$ cat config.mk
export PLATFORM = ihp-sg13g2
export DESIGN_NAME = debug_dump_tx
export DESIGN_NICKNAME = d
export VERILOG_FILES = /design/src/rtl/debug_dump_tx.sv
export SDC_FILE = /design/constraint.sdc
export NUM_CORES = 1
export LEC_CHECK = 0
export ABC_AREA = 1
export ABC_CLOCK_PERIOD_IN_PS = 1700
export BUFFER_PORTS_ARGS = -buffer_cell sg13g2_buf_2
export CORE_AREA = 18 18 151 252
export DETAILED_ROUTE_END_ITERATION = 10
export DIE_AREA = 0 0 169 270
export PLACE_DENSITY = 0.68
export SLEW_MARGIN = 40
export SYNTH_ARGS = -nofsm -noshare
export SYNTH_HDL_FRONTEND = slang
export SYNTH_SLANG_ARGS = --single-unit
$ cat constraint.sdc
create_clock -name i_clk -period 1.7 [get_ports i_clk]
set_clock_uncertainty 0.2 [all_clocks]
set_input_delay 0.255 -clock i_clk [delete_from_list [all_inputs] [get_ports i_clk]]
set_output_delay 0.255 -clock i_clk [all_outputs]
set_load 0.02 [all_outputs]
$ cat src/rtl/debug_dump_tx.sv
// Debug frame serializer: streams a header, snapshot PC/cycle counter, register file,
// data memory and an XOR checksum through a unit-wide UART start/done handshake.
module debug_dump_tx #(
    parameter int NB_WORD = 32,
    parameter int NB_UART = 8,
    parameter int N_REGS  = 32,
    parameter int N_MEM   = 16,
    parameter int HEADER  = 'hA5,
    localparam int NB_RA  = (N_REGS > 1) ? $clog2(N_REGS) : 1
) (
    input  logic               i_clk,
    input  logic               i_rst,
    input  logic               i_dump_req,
    input  logic [NB_WORD-1:0] i_pc,
    input  logic [NB_WORD-1:0] i_clk_counter,
    output logic [NB_RA-1:0]   o_reg_addr,
    input  logic [NB_WORD-1:0] i_reg_data,
    output logic [NB_WORD-1:0] o_mem_addr,
    input  logic [NB_WORD-1:0] i_mem_data,
    output logic               o_tx_start,
    output logic [NB_UART-1:0] o_tx_data,
    input  logic               i_tx_done,
    output logic               o_busy,
    output logic               o_dump_done
);

    localparam int K       = NB_WORD / NB_UART;
    localparam int N_WORDS = 2 + N_REGS + N_MEM;
    localparam int NB_WC   = $clog2(N_WORDS + 1);
    localparam int NB_UC   = (K > 1) ? $clog2(K) : 1;

    typedef enum logic [2:0] {ST_IDLE, ST_LOAD, ST_SEND, ST_WAIT, ST_DONE} state_t;
    typedef enum logic [1:0] {PH_HDR, PH_WORD, PH_SUM} phase_t;

    state_t             state;
    phase_t             phase;
    logic [NB_WC-1:0]   word_cnt;
    logic [NB_UC-1:0]   unit_cnt;
    logic [NB_WORD-1:0] shift_reg;
    logic [NB_WORD-1:0] snap_pc;
    logic [NB_WORD-1:0] snap_cnt;
    logic [NB_UART-1:0] checksum;

    logic [NB_WORD-1:0] load_word;
    int                 next_wc;
    logic [NB_RA-1:0]   next_reg_addr;
    logic [NB_WORD-1:0] next_mem_addr;

    // Word index 0/1 are the snapshots, then registers, then memory.
    always_comb begin
        // NOTE: every combinational output gets a default first so no latch is inferred.
        load_word = i_mem_data;
        if (int'(word_cnt) == 0)
            load_word = snap_pc;
        else if (int'(word_cnt) == 1)
            load_word = snap_cnt;
        else if (int'(word_cnt) < 2 + N_REGS)
            load_word = i_reg_data;
    end

    always_comb begin
        next_wc       = int'(word_cnt) + 1;
        next_reg_addr = NB_RA'(next_wc - 2);
        next_mem_addr = NB_WORD'((next_wc - 2 - N_REGS) * 4);
    end

    always_ff @(posedge i_clk) begin
        if (i_rst) begin
            // NOTE: all state here is updated with non-blocking assignments so every
            // read in this block sees the pre-edge value.
            state       <= ST_IDLE;
            phase       <= PH_HDR;
            word_cnt    <= '0;
            unit_cnt    <= '0;
            shift_reg   <= '0;
            snap_pc     <= '0;
            snap_cnt    <= '0;
            checksum    <= '0;
            o_reg_addr  <= '0;
            o_mem_addr  <= '0;
            o_tx_start  <= 1'b0;
            o_tx_data   <= '0;
            o_busy      <= 1'b0;
            o_dump_done <= 1'b0;
        end else begin
            o_tx_start  <= 1'b0;
            o_dump_done <= 1'b0;
            unique case (state)
                ST_IDLE: begin
                    if (i_dump_req) begin
                        snap_pc    <= i_pc;
                        snap_cnt   <= i_clk_counter;
                        o_tx_data  <= NB_UART'(HEADER);
                        o_tx_start <= 1'b1;
                        o_busy     <= 1'b1;
                        phase      <= PH_HDR;
                        state      <= ST_SEND;
                    end
                end
                ST_LOAD: begin
                    o_tx_data  <= load_word[NB_UART-1:0];
                    shift_reg  <= load_word >> NB_UART;
                    unit_cnt   <= '0;
                    o_tx_start <= 1'b1;
                    state      <= ST_SEND;
                end
                ST_SEND: begin
                    if (phase == PH_WORD)
                        checksum <= checksum ^ o_tx_data;
                    state <= ST_WAIT;
                end
                ST_WAIT: begin
                    if (i_tx_done) begin
                        unique case (phase)
                            PH_HDR: begin
                                phase    <= PH_WORD;
                                word_cnt <= '0;
                                state    <= ST_LOAD;
                            end
                            PH_WORD: begin
                                if (int'(unit_cnt) < K - 1) begin
                                    unit_cnt   <= unit_cnt + NB_UC'(1);
                                    o_tx_data  <= shift_reg[NB_UART-1:0];
                                    shift_reg  <= shift_reg >> NB_UART;
                                    o_tx_start <= 1'b1;
                                    state      <= ST_SEND;
                                end else if (int'(word_cnt) < N_WORDS - 1) begin
                                    // Address is registered so the read data is valid during LOAD.
                                    if (next_wc >= 2 && next_wc < 2 + N_REGS)
                                        o_reg_addr <= next_reg_addr;
                                    else if (next_wc >= 2 + N_REGS)
                                        o_mem_addr <= next_mem_addr;
                                    word_cnt <= word_cnt + NB_WC'(1);
                                    state    <= ST_LOAD;
                                end else begin
                                    phase      <= PH_SUM;
                                    o_tx_data  <= checksum;
                                    o_tx_start <= 1'b1;
                                    state      <= ST_SEND;
                                end
                            end
                            PH_SUM: begin
                                o_dump_done <= 1'b1;
                                state       <= ST_DONE;
                            end
                            default: state <= ST_IDLE;
                        endcase
                    end
                end
                ST_DONE: begin
                    o_busy   <= 1'b0;
                    checksum <= '0;
                    word_cnt <= '0;
                    unit_cnt <= '0;
                    phase    <= PH_HDR;
                    state    <= ST_IDLE;
                end
                default: state <= ST_IDLE;
            endcase
        end
    end

endmodule

==> results of run 1 <==
Yosys cell counts, types with 2 or more instances:
| library cell | instances |
|---|---|
| nor3_1 | 14 |
| nor2b_2 | 4 |
| nor2_1 | 33 |
| buf_1 | 67 |
| nand2b_1 | 48 |
| nor2_2 | 5 |
| nand2_2 | 7 |
| buf_8 | 2 |
| nor2b_1 | 4 |
| and3_1 | 7 |
| a22oi_1 | 7 |
| buf_2 | 17 |
| xnor2_1 | 5 |
| inv_1 | 96 |
| and2_1 | 5 |
| buf_4 | 3 |
| o21ai_1 | 101 |
| a21oi_1 | 189 |
| nand3_1 | 59 |
| inv_4 | 2 |
| dfrbpq_1 | 132 |
| nand2b_2 | 4 |
| nor4_1 | 2 |
| inv_2 | 2 |
| nand2_1 | 164 |
cells by family (layout without fill, tap and decap cells):
| family | count (synthesis) | in the layout | synth area share |
|---|---|---|---|
| AO/OA/AOI/OAI | 297 | 297 | 0.199 |
| XOR/XNOR | 6 | 6 | 0.00640 |
| buffers and inverters | 189 | 514 | 0.0949 |
| flip-flops | 132 | 132 | 0.475 |
| other | 2 | 134 | 0.00107 |
| AND/OR/NAND/NOR | 361 | 361 | 0.223 |
worst max-delay path: cells and delay by family (launching register included):
kind,cells,cell delay [ps]
buf+inv,3,490
simple gates,3,370
flops,1,240
compound gates,2,170
through the flow:
| step | area [sq um] | hold WS, ps | power [mW] |
|---|---|---|---|
| final | 19200 | 36.7 | 9.85 |
| after global routing | 19200 | 17.6 | 10.2 |
| after CTS | 19100 | 4.44 | 9.84 |
| after detailed placement | 16400 | 77.1 | 5.79 |
| after global placement | 16400 | 72.1 | 5.77 |
| after floorplan | 14600 | 61.5 | 5.31 |
per-layer routing:
layer | global-route usage | vias to the layer above | wire (um) | part of all wire
Metal5 | 0 | - | 0 | 0
Metal4 | 0.00168 | 0 | 1650 | 0.048
Metal3 | 0.140 | 248 | 13600 | 0.40
Metal2 | 0.277 | 3481 | 18900 | 0.55
Metal1 | - | 4112 | - | -
timing repair:
action                                 4_1_cts  5_1_grt
setup buffers                                0        4
hold buffers                                68        0
pin swaps                                    0        3
gates resized for setup                      1       15
setup endpoints to repair                   40       71
cloned                                       0        0
endpoints found under the hold margin       72        0
how the worst max path moves through the flow:
stage                            from       endpoint  slack [ps]  cells past startpoint
after detailed placement     state[1]   snap_cnt[28]        -140                      8
after global placement       state[1]   snap_cnt[28]        -100                      8
after floorplan              state[0]  o_mem_addr[2]         260                      9
after CTS                    state[1]   snap_cnt[28]           4                      8
after global routing      word_cnt[3]   o_tx_data[2]         -20                     10
final                        state[1]    snap_pc[11]         100                      8
final cells by class:
cell class / count / area [sq um] / area share
Sequential cell: 132 / 6470 / 0.338
Multi-Input combinational cell: 664 / 5850 / 0.305
Timing Repair Buffer: 361 / 3780 / 0.197
Clock buffer: 49 / 1500 / 0.0785
Tie cell: 134 / 973 / 0.0508
Inverter: 100 / 561 / 0.0293
Clock inverter: 4 / 21.8 / 0.00114
cells in the final DEF (no fill, tap or decap), drive strengths merged, types with 2 or more instances in the layout:
| cell type | synthesis | final |
|---|---|---|
| a21oi | 189 | 189 |
| a22oi | 7 | 7 |
| and2 | 5 | 5 |
| and3 | 7 | 7 |
| buf | 89 | 342 |
| dfrbpq | 132 | 132 |
| dlygate4sd3 | 0 | 68 |
| inv | 100 | 104 |
| nand2 | 171 | 171 |
| nand2b | 52 | 52 |
| nand3 | 59 | 59 |
| nor2 | 38 | 38 |
| nor2b | 8 | 8 |
| nor3 | 15 | 15 |
| nor4 | 3 | 3 |
| o21ai | 101 | 101 |
| tiehi | 1 | 132 |
| tielo | 1 | 2 |
| xnor2 | 5 | 5 |
power by group:
part / total, mW / switching, mW / internal, mW
Combinational: 1.26 / 0.723 / 0.538
Sequential: 4.63 / 0.0977 / 4.53
Clock: 3.95 / 1.16 / 2.79
Total: 9.85 / 1.98 / 7.86
==> flow_metrics.py, run 1 <==
metrics = {
    "run_status": {
        "status": "finished with violations",
        "violations": "max-fanout violations",
    },
    "cts": {
        "cts_tree": "done",
        "clock_latency_ps": 370,
        "cts_root_buf": "buf_8",
        "cts-root-to-sink-buffers": 3,
        "h-tree-depth": 5,
        "cts_buffers": 49,
        "path_clk_slew_ps": 20,
        "cts_sinks": 132,
    },
    "setup_path": {
        "required_ps": 1740,
        "slowest_delay_ps": 240,
        "worstPathCellList": "nor2_2, nand2_1, nor2_2, buf_1, buf_1, buf_1, o21ai_1, a21oi_1",
        "critPathCaptureType": "register",
        "crit_path_top_delay_cell": "dfrbpq_1",
        "critPathArrivalTime_ps": 1640,
        "r2r_start": "state[1]",
        "rr_endpoint": "snap_pc[11]",
        "cp_max_fo": 8,
        "startpoint_type": "register",
        "reg2reg_slack_ps": 100,
        "crit_top_cell": "buf_1",
        "path_class": "register to register",
        "reg2reg_depth": 8,
    },
    "floorplan": {
        "dieArea_sq_um": 45600,
        "dieHeight_um": 270,
        "ioPinCount": 180,
        "tapCellCount": 0,
        "start_util": 0.445,
        "die_w_um": 169,
        "rows": 61,
        "core_sq_um": 30500,
    },
    "grt": {
        "grt_pass1_wl_mm": 51.9,
        "grtUsageTotal": 0.101,
        "grt_pass1_vias": 7743,
        "grt.overflow.total": 0,
        "grt_max_degree": 17,
        "antenna_found_initial": 0,
    },
    "synth": {
        "synth.top_cells.by_area": "dfrbpq_1 (48%), a21oi_1 (13%), nand2_1 (8.8%)",
        "ys.warnings.count": 1,
        "yosys.area.top_type": "dfrbpq_1",
        "yosys_register_bits": 132,
        "syn_area_per_cell_sq_um": 13.8,
        "synthDistinctLibCells": 33,
        "synth_top_cell_area_share": 0.475,
        "synth_cells": 987,
        "netlist_area_sq_um": 13600,
        "ys_seq_area_frac": 0.475,
        "synth_ff_type": "dfrbpq_1",
    },
    "place": {
        "dp_slack_ps": -136,
        "dp_hpwl_mm": 26.8,
        "gp_congestion": 0.551,
        "io_buffers": 177,
        "placed_cells": 1319,
    },
    "cells_and_area": {
        "final_util": 0.627,
        "fin_cells": 1444,
        "num_antenna_cells": 0,
        "fillCellCount": 1633,
        "areaGrowthSynthToFinish_pct": 40.9,
        "drive_gt1_frac": 0.204,
        "final_nets": 1574,
    },
    "routing": {
        "detail_route.wl_per_cell_um": 23.7,
        "first_iter_violations": 469,
        "ant_nets": 0,
        "num_vias": 7841,
        "drtPass1Iterations": 4,
        "avgViaCountPerCell": 5.43,
        "wirelength_mm": 34.2,
        "post-route-drc-count": 0,
    },
    "timing": {
        "fin_crit_ps": 1600,
        "hold_violations": 0,
        "finalSetupViolCount": 0,
        "setup_tns_ps": 0,
        "relSlewSlack": 0.892,
        "rsz0062_at_grt": "yes",
        "slew_violations": 0,
        "worstMarginPinSlew_ps": 271,
        "min_period_over_period": 0.942,
        "fmax_mhz": 624,
        "worst_slack_ps": 98.4,
        "fanout_violations": 1,
    },
    "worst_hold_path": {
        "min_to": "shift_reg[22]",
        "hp-class": "primary input to register",
        "min_from": "i_mem_data[30]",
        "holdPathStages": 6,
    },
    "pwr": {
        "ir_drop_mv": 9.64,
        "p_leak_nw": 838,
        "powerDensity_nw_per_um2": 514,
    },
    "run": {
        "drv_cap": 0,
    },
}
Power figures use the tool's default switching activity.
==> inputs of run 2 (changes only) <==
--- a/config.mk
+++ b/config.mk
@@ -11,7 +11,9 @@
 export CORE_AREA = 18 18 151 252
 export DETAILED_ROUTE_END_ITERATION = 10
 export DIE_AREA = 0 0 169 270
+export GPL_TIMING_DRIVEN = 0
 export PLACE_DENSITY = 0.68
+export REMOVE_ABC_BUFFERS = 1
 export SLEW_MARGIN = 40
 export SYNTH_ARGS = -nofsm -noshare
 export SYNTH_HDL_FRONTEND = slang
==> flow_metrics.py, run 2 (same netlist as run 1, synthesis figures left out) <==
metrics = {
    "grt": {
        "grt.overflow.total": 0,
        "antenna_found_initial": 0,
        "grt_pass1_vias": 7785,
        "grt_max_degree": 17,
        "grt_pass1_wl_mm": 54.5,
        "grtUsageTotal": 0.106,
    },
    "floorplan": {
        "start_util": 0.445,
        "dieArea_sq_um": 45600,
        "ioPinCount": 180,
        "die_w_um": 169,
        "core_sq_um": 30500,
        "dieHeight_um": 270,
        "rows": 61,
        "tapCellCount": 0,
    },
    "cts": {
        "cts-root-to-sink-buffers": 3,
        "path_clk_slew_ps": 30,
        "cts_sinks": 132,
        "clock_latency_ps": 370,
        "cts_tree": "done",
        "h-tree-depth": 5,
        "cts_buffers": 49,
        "cts_root_buf": "buf_8",
    },
    "place": {
        "io_buffers": 177,
        "placed_area_sq_um": 16200,
        "dp_hpwl_mm": 27.3,
        "gp_congestion": 0.540,
    },
    "timing": {
        "slew_violations": 0,
        "fin_crit_ps": 1640,
        "worstMarginPinSlew_ps": 306,
        "fanout_violations": 1,
        "hold_violations": 0,
        "relSlewSlack": 0.878,
        "fmax_mhz": 608,
        "finalSetupViolCount": 0,
        "min_period_over_period": 0.967,
        "rsz0062_at_grt": "yes",
    },
    "setup_path": {
        "slowest_delay_ps": 180,
        "path_class": "register to register",
        "startpoint_type": "register",
        "cp_max_fo": 8,
        "crit_top_cell": "nand2_1",
        "critPathArrivalTime_ps": 1690,
        "path_buf_inv": 5,
        "critPathTopFamily": "buffers and inverters",
        "crit_path_top_delay_cell": "dfrbpq_2",
        "worstPathCellList": "nor3_2, buf_2, nand2_1, nor2_2, buf_2, buf_8, buf_4, buf_4, a21oi_1, nand2_1, nand2_1, nand2b_1, a21oi_1",
        "required_ps": 1740,
        "critPathCaptureType": "register",
    },
    "pwr": {
        "p_sw_frac": 0.206,
        "seq_power_share": 0.463,
        "switchingPower_mw": 2.06,
        "ir_drop_mv": 9.52,
        "comb_power_share": 0.137,
        "p_clk_frac": 0.399,
        "p_int_mw": 7.92,
        "powerDensity_nw_per_um2": 505,
        "p_leak_nw": 817,
        "power_mw": 9.98,
    },
    "cells_and_area": {
        "num_antenna_cells": 0,
        "drive_gt1_frac": 0.246,
        "fillCellCount": 1579,
        "areaGrowthSynthToFinish_pct": 45.2,
        "final_nets": 1590,
        "stdcell_area_sq_um": 19700,
        "mostFrequentLayoutCell": "buf_2",
        "layout_common_cells": "buf_2 (209), a21oi_1 (188), nand2_1 (144), tiehi (132), dfrbpq_1 (125)",
    },
    "routing": {
        "ant_nets": 0,
        "first_iter_violations": 460,
        "wirelength_mm": 36.4,
        "detail_route.wl_per_cell_um": 24.9,
        "num_vias": 8044,
        "drtPass1Iterations": 5,
        "post-route-drc-count": 0,
        "avgViaCountPerCell": 5.51,
    },
    "worst_hold_path": {
        "hp-class": "primary input to register",
    },
    "run_status": {
        "status": "finished with violations",
        "violations": "max-fanout violations",
    },
    "run": {
        "drv_cap": 0,
    },
}
run 2: cell types whose count changed in the layout (fill, tap and decap cells not counted), sizes merged:
| cell | previous run | this run |
|---|---|---|
| buf | 342 | 358 |
run 2: power groups by stage:
stage	sequential, mW	clock (mW)	combinational (mW)
after floorplan	4.65	0	0.622
after CTS	4.62	4.01	1.29
after global routing	4.64	4.18	1.51
after global placement	4.65	0	1.02
after detailed placement	4.65	0	1.09
final	4.62	3.99	1.37
run 2: per-layer routing:
layer	up-vias	share of wire	routed length, um	track usage
Metal2	3630	0.55	20100	0.294
Metal5	-	0	0	0
Metal1	4148	-	-	-
Metal4	0	0.051	1850	0.00139
Metal3	266	0.40	14400	0.147
run 2: layout make-up:
class	instances	area [sq um]	area share
inverters	100	606	0.0307
clock buffers	49	1500	0.0762
repair buffers	377	4230	0.214
flip-flops and latches	132	6480	0.328
tie cells	134	973	0.0493
multi-input cells	664	5930	0.300
clock inverters	4	21.8	0.00110
run 2: final timing paths:
check	start	to	slack, ps	cells past startpoint
min reg2reg	o_reg_addr[4]	o_reg_addr[4]	80	2
min	i_rst	shift_reg[10]	20	4
max reg2reg	word_cnt[2]	shift_reg[3]	60	13
max	word_cnt[2]	shift_reg[3]	60	13
run 2: timing repair:
item / in CTS / in global routing
pin swaps: 10 / 14
endpoints found under the setup margin: 112 / 68
gates resized for setup: 114 / 45
hold endpoints to repair: 76 / 0
hold buffers: 68 / 0
setup buffers: 31 / 16
run 2: worst reg2reg max path, stage by stage, from the launching register on:
cell and delay [ps]:
dfrbpq_2 180, nor3_2 140, buf_2 130, nand2_1 80, nor2_2 70, buf_2 100
buf_8 80, buf_4 110, buf_4 120, a21oi_1 40, nand2_1 60, nand2_1 90
nand2b_1 70, a21oi_1 60
run 2: metrics by stage:
step,utilization,setup WS (ps),hold WS [ps],std cells,TNS (ps)
6_report,0.646,55.8,22.5,1460,0
4_1_cts,0.635,-4.54,0.249,1448,-4.54
2_1_floorplan,-,-1920,61.3,1030,-113700
3_5_place_dp,0.529,-1090,79.7,1306,-75480
5_1_grt,0.646,-57.5,2.49,1460,-609
3_3_place_gp,0.505,-3920,73.2,1207,-275350
==> inputs of run 3 (changes only) <==
--- a/config.mk
+++ b/config.mk
@@ -8,11 +8,11 @@
 export ABC_AREA = 1
 export ABC_CLOCK_PERIOD_IN_PS = 1700
 export BUFFER_PORTS_ARGS = -buffer_cell sg13g2_buf_2
-export CORE_AREA = 18 18 151 252
+export CORE_AREA = 18 18 137 229
 export DETAILED_ROUTE_END_ITERATION = 10
-export DIE_AREA = 0 0 169 270
+export DIE_AREA = 0 0 155 247
 export GPL_TIMING_DRIVEN = 0
-export PLACE_DENSITY = 0.68
+export PLACE_DENSITY = 0.82
 export REMOVE_ABC_BUFFERS = 1
 export SLEW_MARGIN = 40
 export SYNTH_ARGS = -nofsm -noshare
==> flow_metrics.py, run 3 (same netlist as run 1, synthesis figures left out) <==
metrics = {
    "run_status": {
        "status": "finished with violations",
        "violations": "max-fanout violations, negative setup slack",
    },
    "timing": {
        "finalSetupViolCount": 1,
        "worst_slack_ps": -9.99,
        "relSlewSlack": 0.874,
        "hold_violations": 0,
        "fanout_violations": 1,
        "worstMarginPinSlew_ps": 316,
        "fin_crit_ps": 1710,
        "fmax_mhz": 585,
        "slew_violations": 0,
        "min_period_over_period": 1.01,
        "setup_tns_ps": -9.99,
        "holdWs_ps": 52.3,
        "rsz0062_at_grt": "yes",
    },
    "place": {
        "dp_slack_ps": -1060,
        "placed_area_sq_um": 16200,
        "gp_congestion": 0.549,
        "io_buffers": 177,
        "dp_hpwl_mm": 26.8,
    },
    "cells_and_area": {
        "areaGrowthSynthToFinish_pct": 48.7,
        "mostFrequentLayoutCell": "buf_2",
        "drive_gt1_frac": 0.258,
        "num_antenna_cells": 0,
        "final_nets": 1603,
        "layout_common_cells": "buf_2 (198), a21oi_1 (181), tiehi (132), nand2_1 (127), dfrbpq_1 (123)",
        "fillCellCount": 883,
        "stdcell_area_sq_um": 20200,
    },
    "grt": {
        "grtUsageTotal": 0.128,
        "grt.overflow.total": 0,
        "antenna_found_initial": 0,
        "grt_max_degree": 17,
        "grt_pass1_wl_mm": 55.4,
        "grt_pass1_vias": 7861,
    },
    "pwr": {
        "ir_drop_mv": 8.81,
        "p_leak_nw": 474,
        "powerDensity_nw_per_um2": 499,
        "power_mw": 10.1,
    },
    "floorplan": {
        "die_w_um": 155,
        "rows": 55,
        "tapCellCount": 0,
        "core_sq_um": 24600,
        "dieHeight_um": 247,
        "dieArea_sq_um": 38300,
        "ioPinCount": 180,
        "start_util": 0.552,
    },
    "setup_path": {
        "startpoint_type": "register",
        "path_class": "register to register",
        "endpoint": "o_tx_data[7]",
        "rr_endpoint": "o_tx_data[7]",
        "reg2reg_slack_ps": -10,
        "r2r_start": "word_cnt[2]",
        "critPathCaptureType": "register",
        "cp_max_fo": 8,
        "slowest_delay_ps": 190,
        "critPathArrivalTime_ps": 1750,
        "worstPathCellList": "nor3_2, buf_2, nand2_1, nor2_2, buf_8, buf_8, buf_2, buf_4, a21oi_1, o21ai_1, nand2_1, a21oi_1",
        "required_ps": 1740,
        "reg2reg_depth": 12,
        "crit_path_top_delay_cell": "dfrbpq_2",
        "crit_path_start": "word_cnt[2]",
    },
    "routing": {
        "first_iter_violations": 762,
        "detail_route.wl_per_cell_um": 26.5,
        "wirelength_mm": 39.1,
        "num_vias": 8669,
        "drtPass1Iterations": 5,
        "ant_nets": 0,
        "post-route-drc-count": 0,
        "avgViaCountPerCell": 5.89,
    },
    "cts": {
        "clock_latency_ps": 360,
        "h-tree-depth": 5,
        "path_clk_slew_ps": 30,
        "cts-root-to-sink-buffers": 3,
        "cts_sinks": 132,
        "cts_buffers": 49,
        "cts_root_buf": "buf_8",
        "cts_tree": "done",
    },
    "run": {
        "drv_cap": 0,
    },
    "worst_hold_path": {
        "hp-class": "primary input to register",
    },
}
## run 3: worst min path at each step
stage	start	endpoint	slack (ps)	cells after the start
global placement	checksum[0]	checksum[0]	70	1
global route	i_dump_req	state[0]	40	4
finish	i_dump_req	state[0]	50	4
floorplan	checksum[0]	checksum[0]	60	1
detailed placement	o_mem_addr[6]	o_mem_addr[6]	80	1
CTS	i_mem_data[4]	o_tx_data[4]	0.4	6
## run 3: stage by stage
step	cells	util
final	1473	0.821
after global routing	1473	0.821
after CTS	1448	0.791
after detailed placement	1309	0.656
after global placement	1207	0.626
after floorplan	1030	-
## run 3: report_power, final
part           switching (mW)  total [mW]  internal (mW)
Clock                    1.16        3.95           2.79
Combinational           0.846        1.51          0.661
Sequential             0.0912        4.63           4.54
Total                    2.10        10.1           7.99
## run 3: timing repair
| action | 4_1_cts | 5_1_grt |
|---|---|---|
| endpoints found under the hold margin | 74 | 0 |
| resized for setup | 127 | 77 |
| pin swaps | 9 | 26 |
| hold buffers | 70 | 0 |
| setup buffers | 20 | 25 |
| setup endpoints to repair | 97 | 83 |
## run 3: per-layer routing
| metal | wire length, um | share of wire | track usage | vias up |
|---|---|---|---|---|
| Metal5 | 16 | 0.00041 | 0 | - |
| Metal4 | 4420 | 0.11 | 0.0129 | 3 |
| Metal3 | 14500 | 0.37 | 0.167 | 546 |
| Metal2 | 20100 | 0.51 | 0.353 | 3951 |
| Metal1 | - | - | - | 4169 |
## run 3: final cells by class
class | count | area (sq um) | area share
multi-input cells | 664 | 6020 | 0.298
clock inverters | 4 | 21.8 | 0.00108
clock buffers | 49 | 1500 | 0.0744
tie cells | 134 | 973 | 0.0481
flip-flops and latches | 132 | 6480 | 0.321
repair buffers | 390 | 4610 | 0.228
inverters | 100 | 610 | 0.0301
## run 3: worst max-delay path, delay by kind of cell (launching register included)
family / cells / cell delay, ps
AOI/OAI and AO/OA: 3 / 210
buffers and inverters: 5 / 560
DFF: 1 / 190
and+or+nand+nor: 4 / 430
